### config.mk
export PLATFORM = asap7
export DESIGN_NAME = superkekb_revo_receiver
export DESIGN_NICKNAME = d
export VERILOG_FILES = /design/src/rtl/superkekb_pkg.sv /design/src/rtl/superkekb_revo_edge_finder.sv /design/src/rtl/superkekb_revo_receiver.sv
export SDC_FILE = /design/constraint.sdc
export NUM_CORES = 1
export LEC_CHECK = 0
export ABC_AREA = 1
export BUFFER_PORTS_ARGS = -buffer_cell BUFx4_ASAP7_75t_R
export CORE_ASPECT_RATIO = 1.75
export CORE_MARGIN = 1.2
export CORE_UTILIZATION = 50
export CORNER = TC
export DETAILED_ROUTE_END_ITERATION = 7
export GPL_TIMING_DRIVEN = 0
export PLACE_DENSITY = 0.69
export SYNTH_ARGS = -nofsm -noshare
export SYNTH_HDL_FRONTEND = slang
export SYNTH_SLANG_ARGS = --single-unit
### constraint.sdc
# times in ps, capacitances in fF
create_clock -name clock -period 870 [get_ports clock]
set_input_delay 130.5 -clock clock [delete_from_list [all_inputs] [get_ports clock]]
set_output_delay 130.5 -clock clock [all_outputs]
set_load 5 [all_outputs]
### src/rtl/superkekb_pkg.sv
// Shared constants and state encoding for the SuperKEKB revolution-marker receiver.
package superkekb_pkg;

  localparam int QUAD_BUNCHES_PER_REVOLUTION = 1280;
  localparam int REVO_WORD_WIDTH             = 8;

  typedef enum logic [1:0] {
    HUNT,
    VERIFY,
    LOCKED
  } revo_state_t;

endpackage

### src/rtl/superkekb_revo_edge_finder.sv
// Finds the 0->1 transition in the revo bit stream and reports its bit phase within the word.
module superkekb_revo_edge_finder
  import superkekb_pkg::*;
(
  input  logic                       clock,
  input  logic                       reset,
  input  logic [REVO_WORD_WIDTH-1:0] revo_word,
  output logic                       edge_valid,
  output logic [2:0]                 phase,
  output logic                       glitch
);

  // Only the last bit of the previous word can precede an edge, so only it is kept.
  logic                       prev_word_lsb;
  logic [REVO_WORD_WIDTH:0]   bit_stream;
  logic [REVO_WORD_WIDTH-1:0] rising;

  // NOTE: sequential state uses <= so every flop samples pre-edge values regardless of statement order.
  always_ff @(posedge clock) begin
    if (reset) prev_word_lsb <= 1'b1;
    else       prev_word_lsb <= revo_word[0];
  end

  // NOTE: every combinational output gets a default first so no path leaves it unassigned (no latch).
  always_comb begin
    phase      = '0;
    bit_stream = {prev_word_lsb, revo_word};
    rising     = bit_stream[REVO_WORD_WIDTH-1:0] & ~bit_stream[REVO_WORD_WIDTH:1];
    for (int k = 0; k < REVO_WORD_WIDTH; k++) begin
      if (rising[k]) phase = 3'(REVO_WORD_WIDTH - 1 - k);
    end
    edge_valid = ($countones(rising) == 1);
    glitch     = ($countones(rising) > 1);
  end

endmodule

### src/rtl/superkekb_revo_receiver.sv
// Revolution-marker receiver: hunts for the revo edge, verifies the period, then flywheels
// the quad-bunch index while counting bad revolutions.
module superkekb_revo_receiver
  import superkekb_pkg::*;
#(
  parameter int QUAD_BUNCHES = QUAD_BUNCHES_PER_REVOLUTION,
  parameter int INDEX_WIDTH  = 11,
  parameter int LOCK_COUNT   = 4,
  parameter int UNLOCK_COUNT = 2
) (
  input  logic                       clock,
  input  logic                       reset,
  input  logic [REVO_WORD_WIDTH-1:0] revo_word,
  output logic [INDEX_WIDTH-1:0]     quad_bunch_index,
  output logic [2:0]                 bit_phase,
  output logic                       revo_strobe,
  output logic                       locked,
  output logic                       edge_error,
  output logic [15:0]                error_count
);

  localparam int GOOD_WIDTH = $clog2(LOCK_COUNT + 1);
  localparam int BAD_WIDTH  = $clog2(UNLOCK_COUNT + 1);
  localparam logic [INDEX_WIDTH-1:0] LAST_INDEX    = INDEX_WIDTH'(QUAD_BUNCHES - 1);
  localparam logic [GOOD_WIDTH-1:0]  LOCK_TARGET   = GOOD_WIDTH'(LOCK_COUNT);
  localparam logic [BAD_WIDTH-1:0]   UNLOCK_TARGET = BAD_WIDTH'(UNLOCK_COUNT);

  revo_state_t            state;
  logic [GOOD_WIDTH-1:0]  good_count;
  logic [BAD_WIDTH-1:0]   bad_count;
  logic                   edge_valid;
  logic [2:0]             edge_phase;
  logic                   glitch;

  logic                   expected;
  logic                   match;
  logic                   missing;
  logic                   misplaced;
  logic [GOOD_WIDTH-1:0]  good_next;
  logic [BAD_WIDTH-1:0]   bad_next;
  logic [INDEX_WIDTH-1:0] index_next;

  superkekb_revo_edge_finder u_edge_finder (
    .clock      (clock),
    .reset      (reset),
    .revo_word  (revo_word),
    .edge_valid (edge_valid),
    .phase      (edge_phase),
    .glitch     (glitch)
  );

  // A glitch word has edge_valid low, so on the expected word it falls into 'missing'.
  always_comb begin
    expected   = (quad_bunch_index == LAST_INDEX);
    match      = expected && edge_valid && (edge_phase == bit_phase);
    missing    = expected && !edge_valid;
    misplaced  = edge_valid && !match;
    good_next  = good_count + GOOD_WIDTH'(1);
    bad_next   = bad_count + BAD_WIDTH'(1);
    index_next = expected ? '0 : quad_bunch_index + INDEX_WIDTH'(1);
  end

  always_ff @(posedge clock) begin
    if (reset) begin
      state            <= HUNT;
      quad_bunch_index <= '0;
      bit_phase        <= '0;
      revo_strobe      <= 1'b0;
      locked           <= 1'b0;
      edge_error       <= 1'b0;
      error_count      <= '0;
      good_count       <= '0;
      bad_count        <= '0;
    end else begin
      edge_error  <= glitch;
      revo_strobe <= 1'b0;
      case (state)
        HUNT: begin
          quad_bunch_index <= '0;
          if (edge_valid) begin
            state       <= VERIFY;
            bit_phase   <= edge_phase;
            good_count  <= '0;
            revo_strobe <= 1'b1;
          end
        end

        VERIFY: begin
          if (match) begin
            quad_bunch_index <= '0;
            revo_strobe      <= 1'b1;
            good_count       <= good_next;
            if (good_next == LOCK_TARGET) begin
              state     <= LOCKED;
              locked    <= 1'b1;
              bad_count <= '0;
            end
          end else if (missing) begin
            state            <= HUNT;
            quad_bunch_index <= '0;
          end else if (misplaced) begin
            // Unexpected edge or wrong phase: reseed the period from this word.
            quad_bunch_index <= '0;
            bit_phase        <= edge_phase;
            good_count       <= '0;
            revo_strobe      <= 1'b1;
          end else begin
            quad_bunch_index <= index_next;
          end
        end

        LOCKED: begin
          // Flywheel: the index only follows its own period, never the incoming edges.
          quad_bunch_index <= index_next;
          revo_strobe      <= expected;
          if (match) begin
            bad_count <= '0;
          end else if (missing || misplaced) begin
            bad_count <= bad_next;
            if (error_count != 16'hFFFF) error_count <= error_count + 16'd1;
            if (bad_next == UNLOCK_TARGET) begin
              state            <= HUNT;
              locked           <= 1'b0;
              quad_bunch_index <= '0;
              revo_strobe      <= 1'b0;
            end
          end
        end

        default: state <= HUNT;
      endcase
    end
  end

endmodule

==> impl_summary.log, run 1 <==
INFO  metric synth_ff_type = DFFHQNx1
INFO  metric worst-slew-pin-transition = 87.72 ps
INFO  metric globalRoutem4Util = 2.034%
INFO  metric placement_rows = 46
INFO  metric use_m2 = 12.37%
INFO  metric timing.final.hold_violations = 0
INFO  metric m3_usage = 16.58%
INFO  metric worst_setup_path_end_kind = flop
INFO  metric cp.buffers_inverters = 6
INFO  metric yosys.area_share.simple = 32.61%
INFO  metric grt_util_all_layers = 6.967%
INFO  metric core_box_area = 88.53 µm²
INFO  metric routability_driven_placement_congestion_ratio = 0.5356
INFO  metric drtAntennaViolNets = 0
INFO  metric grt_start_max_net_pins = 12
INFO  metric most_frequent_cell_on_critical_path = NAND2x2
INFO  metric path_cells = BUFx4, INVx2, NAND2x2, NAND2x2, FAx1, OAI21x1, AO21x1, BUFx6f, INVx3, AOI21x1, INVx5, NOR2x2, BUFx12f, NAND2x2, AOI21x1
INFO  metric drt_pass1_iterations = 3
INFO  metric insertedDiodeCount = 0
INFO  metric initial_utilization = 51.05%
INFO  metric power.net_switching = 41.90 µW
INFO  metric cts_hold_repair.buffers = 0
INFO  metric floorplan.die.width = 9.587 µm
INFO  metric count_of_pins_over_their_slew_limit = 0
INFO  metric final-setup-viol-count = 0
INFO  metric floorplan.die_area = 143.6 µm²
INFO  metric most-common-layout-cells = INVx1 (55), BUFx4 (46), DFFHQNx1 (41)
INFO  metric timing.slew.headroom = 72.59%
INFO  metric run_status = complete, no violations
INFO  metric synth_comb_area_leader = simple AND/OR/NAND/NOR gates
INFO  metric ys_seq_area_share = 26.45%
INFO  metric totalPowerFinal = 126.4 µW
INFO  metric clock_latency = 57 ps
INFO  metric routed-via-count = 2899
INFO  metric finalWorstPathRequiredPeriod = 477.5 ps
INFO  metric cts_sinks = 41
INFO  metric class_of_the_worst_hold_path = flop to flop
INFO  metric yosys.cell_types.count = 32
INFO  metric ctsLongestPathBuffers = 2
INFO  metric critPathArrivalTime = 520 ps
INFO  metric instances_no_fill = 508
INFO  metric post_synth.cell_area_avg = 0.1232 µm²
INFO  metric routed_wl = 748 µm
INFO  metric floorplan.io_pins = 43
INFO  metric worstSetupPathType = primary input to flop
INFO  metric first_global_vias = 2988
INFO  metric remaining_drc_errors = 0
INFO  metric reg2reg_setup_slack = 459 ps
INFO  metric cap_violations = 0
INFO  metric fin_nets = 426
INFO  metric timing.critical_path.from_type = primary input
INFO  metric fin_tns_setup = 0 ps
INFO  metric postSynthNetCount = 378
INFO  metric ir_drop = 762.8 µV
INFO  metric drive_gt1_share = 34.38%
INFO  metric htreeDepth = 2
INFO  metric comb_power_share = 28.6%
INFO  metric cp.required = 912 ps
INFO  metric layout.cells.most_common = INVx1
INFO  metric cts.repair_timing.setup_buffer_count = 0
INFO  metric synth_xor_area_share = 4.968%
INFO  metric final_min_period_over_clock_period = 54.89%
INFO  metric unrepaired_setup_endpoints_after_global_routing = false
INFO  metric grt_first_pass_wirelength = 1292 µm
INFO  metric nFillCells = 504
INFO  metric hold_start = error_count[11]$_SDFFE_PP0P_
INFO  metric slowest_delay = 64 ps
INFO  metric floorplan.die.height = 14.98 µm
INFO  metric tritoncts.num_buffers = 5
INFO  metric drtIter0Drc = 27
INFO  metric synth_warnings = 1
INFO  metric worst_path_max_delay_cell = FAx1
INFO  metric internal-power = 84.49 µW
INFO  metric switching_share = 33.14%
INFO  metric synth_compound_area_share = 24.39%
INFO  metric synthCells = 367
INFO  metric placed_instances = 500
INFO  metric finClkSkew = 3.441 ps
INFO  metric path_delay_family = buffers and inverters
INFO  metric number_of_vias_per_cell = 5.707
INFO  metric tritoncts = built
INFO  metric asyncSetResetFlopFracSynth = 0%
INFO  metric layout-area-overhead-vs-synth = 16.81%
INFO  metric clk_root_buffer_cell = BUFx4
INFO  metric p_per_area = 2395 nW/µm²
INFO  metric ys_seq_elements = 41
INFO  metric power_frac_seq = 46.5%
INFO  metric busiest_layer = M3
INFO  metric global_route.overflow_total = 0
INFO  metric core_util_final = 59.63%
INFO  metric fmaxAchievable = 2.094 GHz
INFO  metric path_max_fanout = 10
INFO  metric clockPowerShare = 24.9%
INFO  metric detailed_place_hpwl = 626 µm
INFO  metric r2r_start = quad_bunch_index[0]$_SDFFE_PP0P_
INFO  metric worst_path_clk_slew = 23 ps
INFO  metric worst_hold_slack = 52.31 ps
INFO  metric port_buffers = 41
INFO  metric routedWlPerCell = 1.472 µm
INFO  metric power.static_leakage = 0.04867 µW
INFO  metric synth-adder-area-share = 0.4516%
INFO  metric area_of_the_mapped_netlist = 45.20 µm²
INFO  metric worst_setup_path_startpoint = revo_word[3]
INFO  metric post_cts.resized_instances = 0
## synthesized netlist by cell type (6+ instances only)
cell type	count	share of area [%]
DFFHQNx1	41	26
AND3x1	6	1.2
NAND2x2	21	6.8
XOR2x2	14	5.0
INVx1	55	5.3
AOI21x1	38	9.8
AND2x2	10	1.9
OA21x2	10	2.3
NOR2x1	34	6.6
NAND3x1	8	2.8
NAND2x1	39	7.5
OAI21x1	29	7.5
INVx2	12	1.5
AO21x1	10	1.9
## worst paths after layout
| check | to | depth (start not counted) |
|---|---|---|
| worst max-delay path | error_count[7]$_SDFFE_PP0P_ | 15 |
| worst min-delay path | error_count[11]$_SDFFE_PP0P_ | 1 |
| worst max register to register | error_count[7]$_SDFFE_PP0P_ | 13 |
| worst min register to register | error_count[11]$_SDFFE_PP0P_ | 1 |
## stage by stage
stage,worst slack [ps],instance area [µm²]
floorplan,393.1,45.20
global placement,335.0,52.07
detailed placement,333.4,52.07
CTS,398.4,52.79
global route,378.7,52.79
finish,392.5,52.79
## per-layer routing
layer / up-vias / routed length [µm]
M2: 1559 / 250
M6: 0 / 0
M3: 72 / 435
M5: 0 / 20
M7: - / 0
M4: 26 / 41
M1: 1242 / -
## power groups by stage
| stage | sequential, µW | combinational (µW) | clock, µW |
|---|---|---|---|
| floorplan | 61.1 | 30.2 | 0 |
| global route | 58.9 | 38.1 | 33.9 |
| finish | 58.8 | 36.2 | 31.4 |
| CTS | 58.9 | 36.5 | 32.2 |
| detailed placement | 61.3 | 36.4 | 0 |
| global placement | 61.2 | 36.3 | 0 |
## cell type report
type / count / area [µm²] / share of cell area (%)
Tap cell: 92 / 2.683 / 5.081
Multi-Input combinational cell: 244 / 28.21 / 53.44
Buffer: 11 / 1.575 / 2.983
Sequential cell: 41 / 11.96 / 22.65
Inverter: 71 / 3.455 / 6.545
Clock buffer: 8 / 0.7290 / 1.381
Timing Repair Buffer: 41 / 4.184 / 7.926
## sequential cells by signal (all words and copies together), names as in the netlist
register                     cells
u_edge_finder.prev_word_lsb      1
revo_strobe                      1
error_count                     16
edge_error                       1
state                            2
quad_bunch_index                11
bit_phase                        3
good_count                       3
locked                           1
bad_count                        2
## logic make-up (layout without fill, tap and decap cells)
family / after synthesis / count (layout)
adder cells (fa/ha/maj): 1 / 1
AO/OA/AOI/OAI: 96 / 96
XOR/XNOR: 14 / 14
flip-flops: 41 / 41
AND/OR/NAND/NOR: 133 / 133
buffers and inverters: 82 / 131
Note: power is estimated with default switching activity, not from simulation.
==> inputs of run 2 (changes only) <==
--- a/config.mk
+++ b/config.mk
@@ -5,7 +5,7 @@
 export SDC_FILE = /design/constraint.sdc
 export NUM_CORES = 1
 export LEC_CHECK = 0
-export ABC_AREA = 1
+export ABC_AREA = 0
 export BUFFER_PORTS_ARGS = -buffer_cell BUFx4_ASAP7_75t_R
 export CORE_ASPECT_RATIO = 1.75
 export CORE_MARGIN = 1.2
@@ -13,7 +13,7 @@
 export CORNER = TC
 export DETAILED_ROUTE_END_ITERATION = 7
 export GPL_TIMING_DRIVEN = 0
-export PLACE_DENSITY = 0.69
+export PLACE_DENSITY = 0.7
 export SYNTH_ARGS = -nofsm -noshare
 export SYNTH_HDL_FRONTEND = slang
 export SYNTH_SLANG_ARGS = --single-unit
==> constraint.sdc (replaced) <==
# times in ps, capacitances in fF
create_clock -name clock -period 480 [get_ports clock]
set_input_delay 72 -clock clock [delete_from_list [all_inputs] [get_ports clock]]
set_output_delay 72 -clock clock [all_outputs]
set_load 5 [all_outputs]
==> impl_summary.log, run 2 <==
INFO  metric remaining_drc_errors = 0
INFO  metric global_route.overflow_total = 0
INFO  metric route.layer.m2.wl = 251 µm
INFO  metric grt_util_all_layers = 7.704%
INFO  metric asyncSetResetFlopFracSynth = 0%
INFO  metric core_box_area = 73.48 µm²
INFO  metric insertedDiodeCount = 0
INFO  metric drive_gt1_share = 36.34%
INFO  metric timing.slew.headroom = 66.42%
INFO  metric cts_hold_repair.buffers = 0
INFO  metric most-common-layout-cells = INVx1 (47), BUFx4 (47), DFFHQNx1 (41)
INFO  metric floorplan.io_pins = 43
INFO  metric tritoncts = built
INFO  metric worst_setup_path_end_kind = flop
INFO  metric routedWlPerCell = 1.667 µm
INFO  metric first_global_vias = 2845
INFO  metric clock_latency = 56 ps
INFO  metric fin_nets = 378
INFO  metric class_of_the_worst_hold_path = primary input to flop
INFO  metric power.static_leakage = 0.04381 µW
INFO  metric detailed_place_hpwl = 604.7 µm
INFO  metric area_of_the_mapped_netlist = 37.76 µm²
INFO  metric regMostFlops = error_count
INFO  metric run_status = complete, no violations
INFO  metric largest_register_ff_count = 16
INFO  metric critPathArrivalTime = 504 ps
INFO  metric postSynthNetCount = 329
INFO  metric ctsLongestPathBuffers = 2
INFO  metric post_synth_most_frequent_cells = INVx1 (47), DFFHQNx1 (41), NAND2x1 (26)
INFO  metric post_synth.cell_area_avg = 0.1187 µm²
INFO  metric reg_top3 = error_count x16, quad_bunch_index x11
INFO  metric yosys_top_cell_by_area = DFFHQNx1
INFO  metric ys_seq_elements = 41
INFO  metric cp.required = 524 ps
INFO  metric drtIter0Drc = 74
INFO  metric tritoncts.num_buffers = 5
INFO  metric finClkSkew = 3.137 ps
INFO  metric final_min_period_over_clock_period = 95.83%
INFO  metric drt_pass1_iterations = 3
INFO  metric m4_wl = 39 µm
INFO  metric timing.final.hold_violations = 0
INFO  metric grt_first_pass_wirelength = 1246 µm
INFO  metric cap_violations = 0
INFO  metric ys_seq_area_share = 31.66%
INFO  metric synthMostInstantiatedCell = INVx1
INFO  metric hold_start = revo_word[0]
INFO  metric m3_wirelength = 431 µm
INFO  metric placed_instances = 444
INFO  metric instances_no_fill = 450
INFO  metric routed_wl = 750 µm
INFO  metric yosysTopAreaCellShare = 31.66%
INFO  metric number_of_vias_per_cell = 6.344
INFO  metric routability_driven_placement_congestion_ratio = 0.5124
INFO  metric final-setup-viol-count = 0
INFO  metric path_max_fanout = 10
INFO  metric worst_setup_path_startpoint = revo_word[3]
INFO  metric area_used_by_multi_input_combinational_logic = 23.17 µm²
INFO  metric placement_rows = 42
INFO  metric synth_ff_type = DFFHQNx1
INFO  metric fin_tns_setup = 0 ps
INFO  metric fmaxAchievable = 2.174 GHz
INFO  metric synthCells = 318
INFO  metric routed-via-count = 2855
INFO  metric timing.critical_path.from_type = primary input
INFO  metric dp_slack = -46.02 ps
INFO  metric worst_path_clk_slew = 23 ps
INFO  metric unrepaired_setup_endpoints_after_global_routing = false
INFO  metric floorplan.die.width = 8.969 µm
INFO  metric count_of_pins_over_their_slew_limit = 0
INFO  metric fin_ws = 20.03 ps
INFO  metric synth_warnings = 1
INFO  metric ir_drop = 1863 µV
INFO  metric sequential_cell_area = 11.96 µm²
INFO  metric p_per_area = 4892 nW/µm²
INFO  metric ys_top_cells_by_area = DFFHQNx1 (32%), NAND2x1 (6.0%), AND3x1 (5.6%), INVx1 (5.4%), AND2x2 (4.6%)
INFO  metric layout-area-overhead-vs-synth = 19.73%
INFO  metric cts_sinks = 41
INFO  metric floorplan.die_area = 124.6 µm²
INFO  metric htreeDepth = 2
INFO  metric clk_root_buffer_cell = BUFx4
INFO  metric nFillCells = 442
INFO  metric drtAntennaViolNets = 0
INFO  metric r2r_start = error_count[3]$_SDFFE_PP0P_
INFO  metric worst_hold_slack = 48.46 ps
INFO  metric port_buffers = 42
INFO  metric top_signal_layer_used = M5
INFO  metric yosys.cell_types.count = 36
INFO  metric floorplan.die.height = 13.90 µm
INFO  metric worstSetupPathType = primary input to flop
INFO  metric grt_start_max_net_pins = 12
INFO  metric initial_utilization = 51.39%
INFO  metric finalWorstPathRequiredPeriod = 460.0 ps
INFO  metric worst-slew-pin-transition = 107.5 ps
## run 2: critical path, stage by stage
cell     delay, ps
BUFx4           23
INVx1           20
NAND2x1         34
NAND2x1         19
FAx1           103
XNOR2x2         51
AND2x2          26
AND5x1          34
BUFx3           36
OR4x1           45
NAND2x1         13
AND3x1          25
## run 2: logic make-up after synthesis
| group | Yosys count | share of synthesized area [%] |
|---|---|---|
| AOI/OAI and AO/OA | 58 | 18.22 |
| xor gates and xnor gates | 10 | 4.247 |
| adders and majority gates | 2 | 0.8880 |
| buffers and inverters | 54 | 6.988 |
| DFF | 41 | 31.66 |
| and+or+nand+nor | 153 | 37.99 |
## run 2: path summary, 6_finish.rpt
check / to / slack, ps / cells after the start
max: error_count[2]$_SDFFE_PP0P_ / 20 / 12
min: u_edge_finder.prev_word_lsb$_SDFF_PP1_ / 48 / 2
max reg2reg: error_count[6]$_SDFFE_PP0P_ / 97 / 9
min reg2reg: locked$_SDFFE_PP0P_ / 64 / 1
## run 2: power breakdown
| group | internal (µW) | switching [µW] |
|---|---|---|
| sequential | 104 | 2.34 |
| combinational | 25.0 | 30.6 |
| clock | 27.7 | 31.3 |
## run 2: routing by layer
| layer | vias to the layer above | global-route usage (%) |
|---|---|---|
| M7 | - | 0 |
| M6 | 0 | 0 |
| M5 | 0 | 2.790 |
| M4 | 24 | 2.152 |
| M3 | 104 | 18.18 |
| M2 | 1543 | 13.71 |
| M1 | 1184 | - |
## run 2: area by class of cell
type | instances | area share, %
Multi-Input combinational cell | 223 | 51.24
Sequential cell | 41 | 26.44
Timing Repair Buffer | 42 | 9.481
Tap cell | 84 | 5.418
Inverter | 48 | 4.676
Clock buffer | 6 | 1.580
Buffer | 6 | 1.161
## run 2: per-stage QoR
step	utilization, %	total power, µW	cell area, µm²
after global routing	61.53	227.3	45.21
after global placement	60.56	166.1	44.50
after detailed placement	60.56	166.4	44.50
after CTS	61.53	222.8	45.21
after floorplan	-	155.1	37.76
final	61.53	221.2	45.21
## run 2: repair_timing
item / 4_1_cts / 5_1_grt
setup endpoints to repair: 0 / 1
setup buffers: 0 / 0
gates resized for setup: 0 / 0
==> inputs of run 3 (changes only) <==
==> constraint.sdc (replaced) <==
# times in ps, capacitances in fF
create_clock -name clock -period 495 [get_ports clock]
set_input_delay 74.25 -clock clock [delete_from_list [all_inputs] [get_ports clock]]
set_output_delay 74.25 -clock clock [all_outputs]
set_load 5 [all_outputs]
==> impl_summary.log, run 3 (same netlist as run 2, synthesis figures left out) <==
INFO  metric fmaxAchievable = 2.138 GHz
INFO  metric timing.critical_path.from_type = primary input
INFO  metric floorplan.die_area = 124.6 µm²
INFO  metric nFillCells = 442
INFO  metric reg_top3 = error_count x16, quad_bunch_index x11
INFO  metric comb_power_share = 25.1%
INFO  metric tritoncts = built
INFO  metric final-setup-viol-count = 0
INFO  metric routed_wl = 751 µm
INFO  metric worst-slew-pin-transition = 107.5 ps
INFO  metric clockPowerShare = 26.6%
INFO  metric remaining_drc_errors = 0
INFO  metric finalWorstPathRequiredPeriod = 467.7 ps
INFO  metric post_cts.resized_instances = 0
INFO  metric initial_utilization = 51.39%
INFO  metric most-common-layout-cells = INVx1 (47), BUFx4 (47), DFFHQNx1 (41)
INFO  metric drtIter0Drc = 75
INFO  metric worst_path_clk_slew = 23 ps
INFO  metric timing.slew.headroom = 66.41%
INFO  metric cts.repair_timing.setup_buffer_count = 0
INFO  metric cts_sinks = 41
INFO  metric first_global_vias = 2845
INFO  metric fin_nets = 378
INFO  metric ir_drop = 1806 µV
INFO  metric worstSetupPathType = primary input to flop
INFO  metric power.static_leakage = 0.04381 µW
INFO  metric grt_util_all_layers = 7.704%
INFO  metric internal-power = 152.2 µW
INFO  metric switching_share = 28.97%
INFO  metric core_util_final = 61.53%
INFO  metric drive_gt1_share = 36.34%
INFO  metric floorplan.die.width = 8.969 µm
INFO  metric cap_violations = 0
INFO  metric core_box_area = 73.48 µm²
INFO  metric cp.required = 539 ps
INFO  metric p_per_area = 4740 nW/µm²
INFO  metric worst_setup_path_end_kind = flop
INFO  metric grt_first_pass_wirelength = 1246 µm
INFO  metric number_of_vias_per_cell = 6.404
INFO  metric power.net_switching = 62.10 µW
INFO  metric global_route.overflow_total = 0
INFO  metric run_status = complete, no violations
INFO  metric finClkSkew = 3.219 ps
INFO  metric critPathArrivalTime = 511 ps
INFO  metric path_max_fanout = 10
INFO  metric timing.final.hold_violations = 0
INFO  metric placement_rows = 42
INFO  metric tritoncts.num_buffers = 5
INFO  metric htreeDepth = 2
INFO  metric ctsLongestPathBuffers = 2
INFO  metric routedWlPerCell = 1.669 µm
INFO  metric layout-area-overhead-vs-synth = 19.73%
INFO  metric stdcell_area = 45.21 µm²
INFO  metric floorplan.die.height = 13.90 µm
INFO  metric power_frac_seq = 48.2%
INFO  metric clock_latency = 56 ps
INFO  metric drtAntennaViolNets = 0
INFO  metric fin_tns_setup = 0 ps
INFO  metric placedInstanceArea = 44.50 µm²
INFO  metric detailed_place_hpwl = 604.7 µm
INFO  metric clk_root_buffer_cell = BUFx4
INFO  metric class_of_the_worst_hold_path = primary input to flop
INFO  metric floorplan.io_pins = 43
INFO  metric largest_register_ff_count = 16
INFO  metric grt_start_max_net_pins = 12
INFO  metric drt_pass1_iterations = 2
INFO  metric port_buffers = 42
INFO  metric count_of_pins_over_their_slew_limit = 0
INFO  metric regMostFlops = error_count
INFO  metric final_min_period_over_clock_period = 94.48%
INFO  metric routed-via-count = 2882
INFO  metric cts_hold_repair.buffers = 0
INFO  metric insertedDiodeCount = 0
INFO  metric routability_driven_placement_congestion_ratio = 0.5124
INFO  metric unrepaired_setup_endpoints_after_global_routing = false
==> run 3: cell counts in the layout (fill, tap and decap cells not counted) <==
No cell type changed its count.
==> run 3: per-stage QoR <==
stage,hold WS (ps),cells,worst slack [ps],total power (µW)
2_1_floorplan,59.62,318,36.54,150.4
3_3_place_gp,61.84,444,-29.73,161.1
3_5_place_dp,62.91,444,-33.27,161.4
4_1_cts,49.90,450,31.07,216.0
5_1_grt,49.30,450,11.62,220.4
6_report,50.68,450,27.34,214.3
==> run 3: critical path, cell delays in order <==
cell and delay, ps:
BUFx4 23, INVx1 20, NAND2x1 34, NAND2x1 21
FAx1 106, XNOR2x2 51, AND2x2 26, AND5x1 34
BUFx3 36, OR3x2 42, NAND2x1 12, OA211x2 28
==> run 3: cell type report <==
type	count	area [µm²]	share of cell area [%]
repair buffers	42	4.287	9.481
well taps	84	2.449	5.418
inverters	48	2.114	4.676
flip-flops and latches	41	11.96	26.44
plain buffers	6	0.5249	1.161
clock buffers	6	0.7144	1.580
multi-input cells	223	23.17	51.24
==> run 3: worst paths after layout <==
check / startpoint / to / slack (ps) / depth (start not counted)
worst max-delay path: revo_word[3] / error_count[14]$_SDFFE_PP0P_ / 27 / 12
worst min register to register: locked$_SDFFE_PP0P_ / locked$_SDFFE_PP0P_ / 64 / 1
worst min-delay path: revo_word[0] / u_edge_finder.prev_word_lsb$_SDFF_PP1_ / 51 / 2
worst max register to register: error_count[3]$_SDFFE_PP0P_ / error_count[6]$_SDFFE_PP0P_ / 113 / 9
==> run 3: power by group through the flow <==
| stage | clock network, µW | registers [µW] | logic, µW |
|---|---|---|---|
| floorplan | 0 | 107 | 43.1 |
| global placement | 0 | 108 | 53.5 |
| detailed placement | 0 | 108 | 53.7 |
| CTS | 58.7 | 103 | 53.9 |
| global route | 60.7 | 104 | 56.0 |
| finish | 57.1 | 103 | 53.8 |
==> run 3: metal layers <==
metal / wire length (µm) / track usage (%) / vias to the layer above
M4: 40 / 2.152 / 24
M6: 0 / 0 / 0
M5: 28 / 2.790 / 0
M3: 432 / 18.18 / 111
M1: - / - / 1183
M7: 0 / 0 / -
M2: 249 / 13.71 / 1564
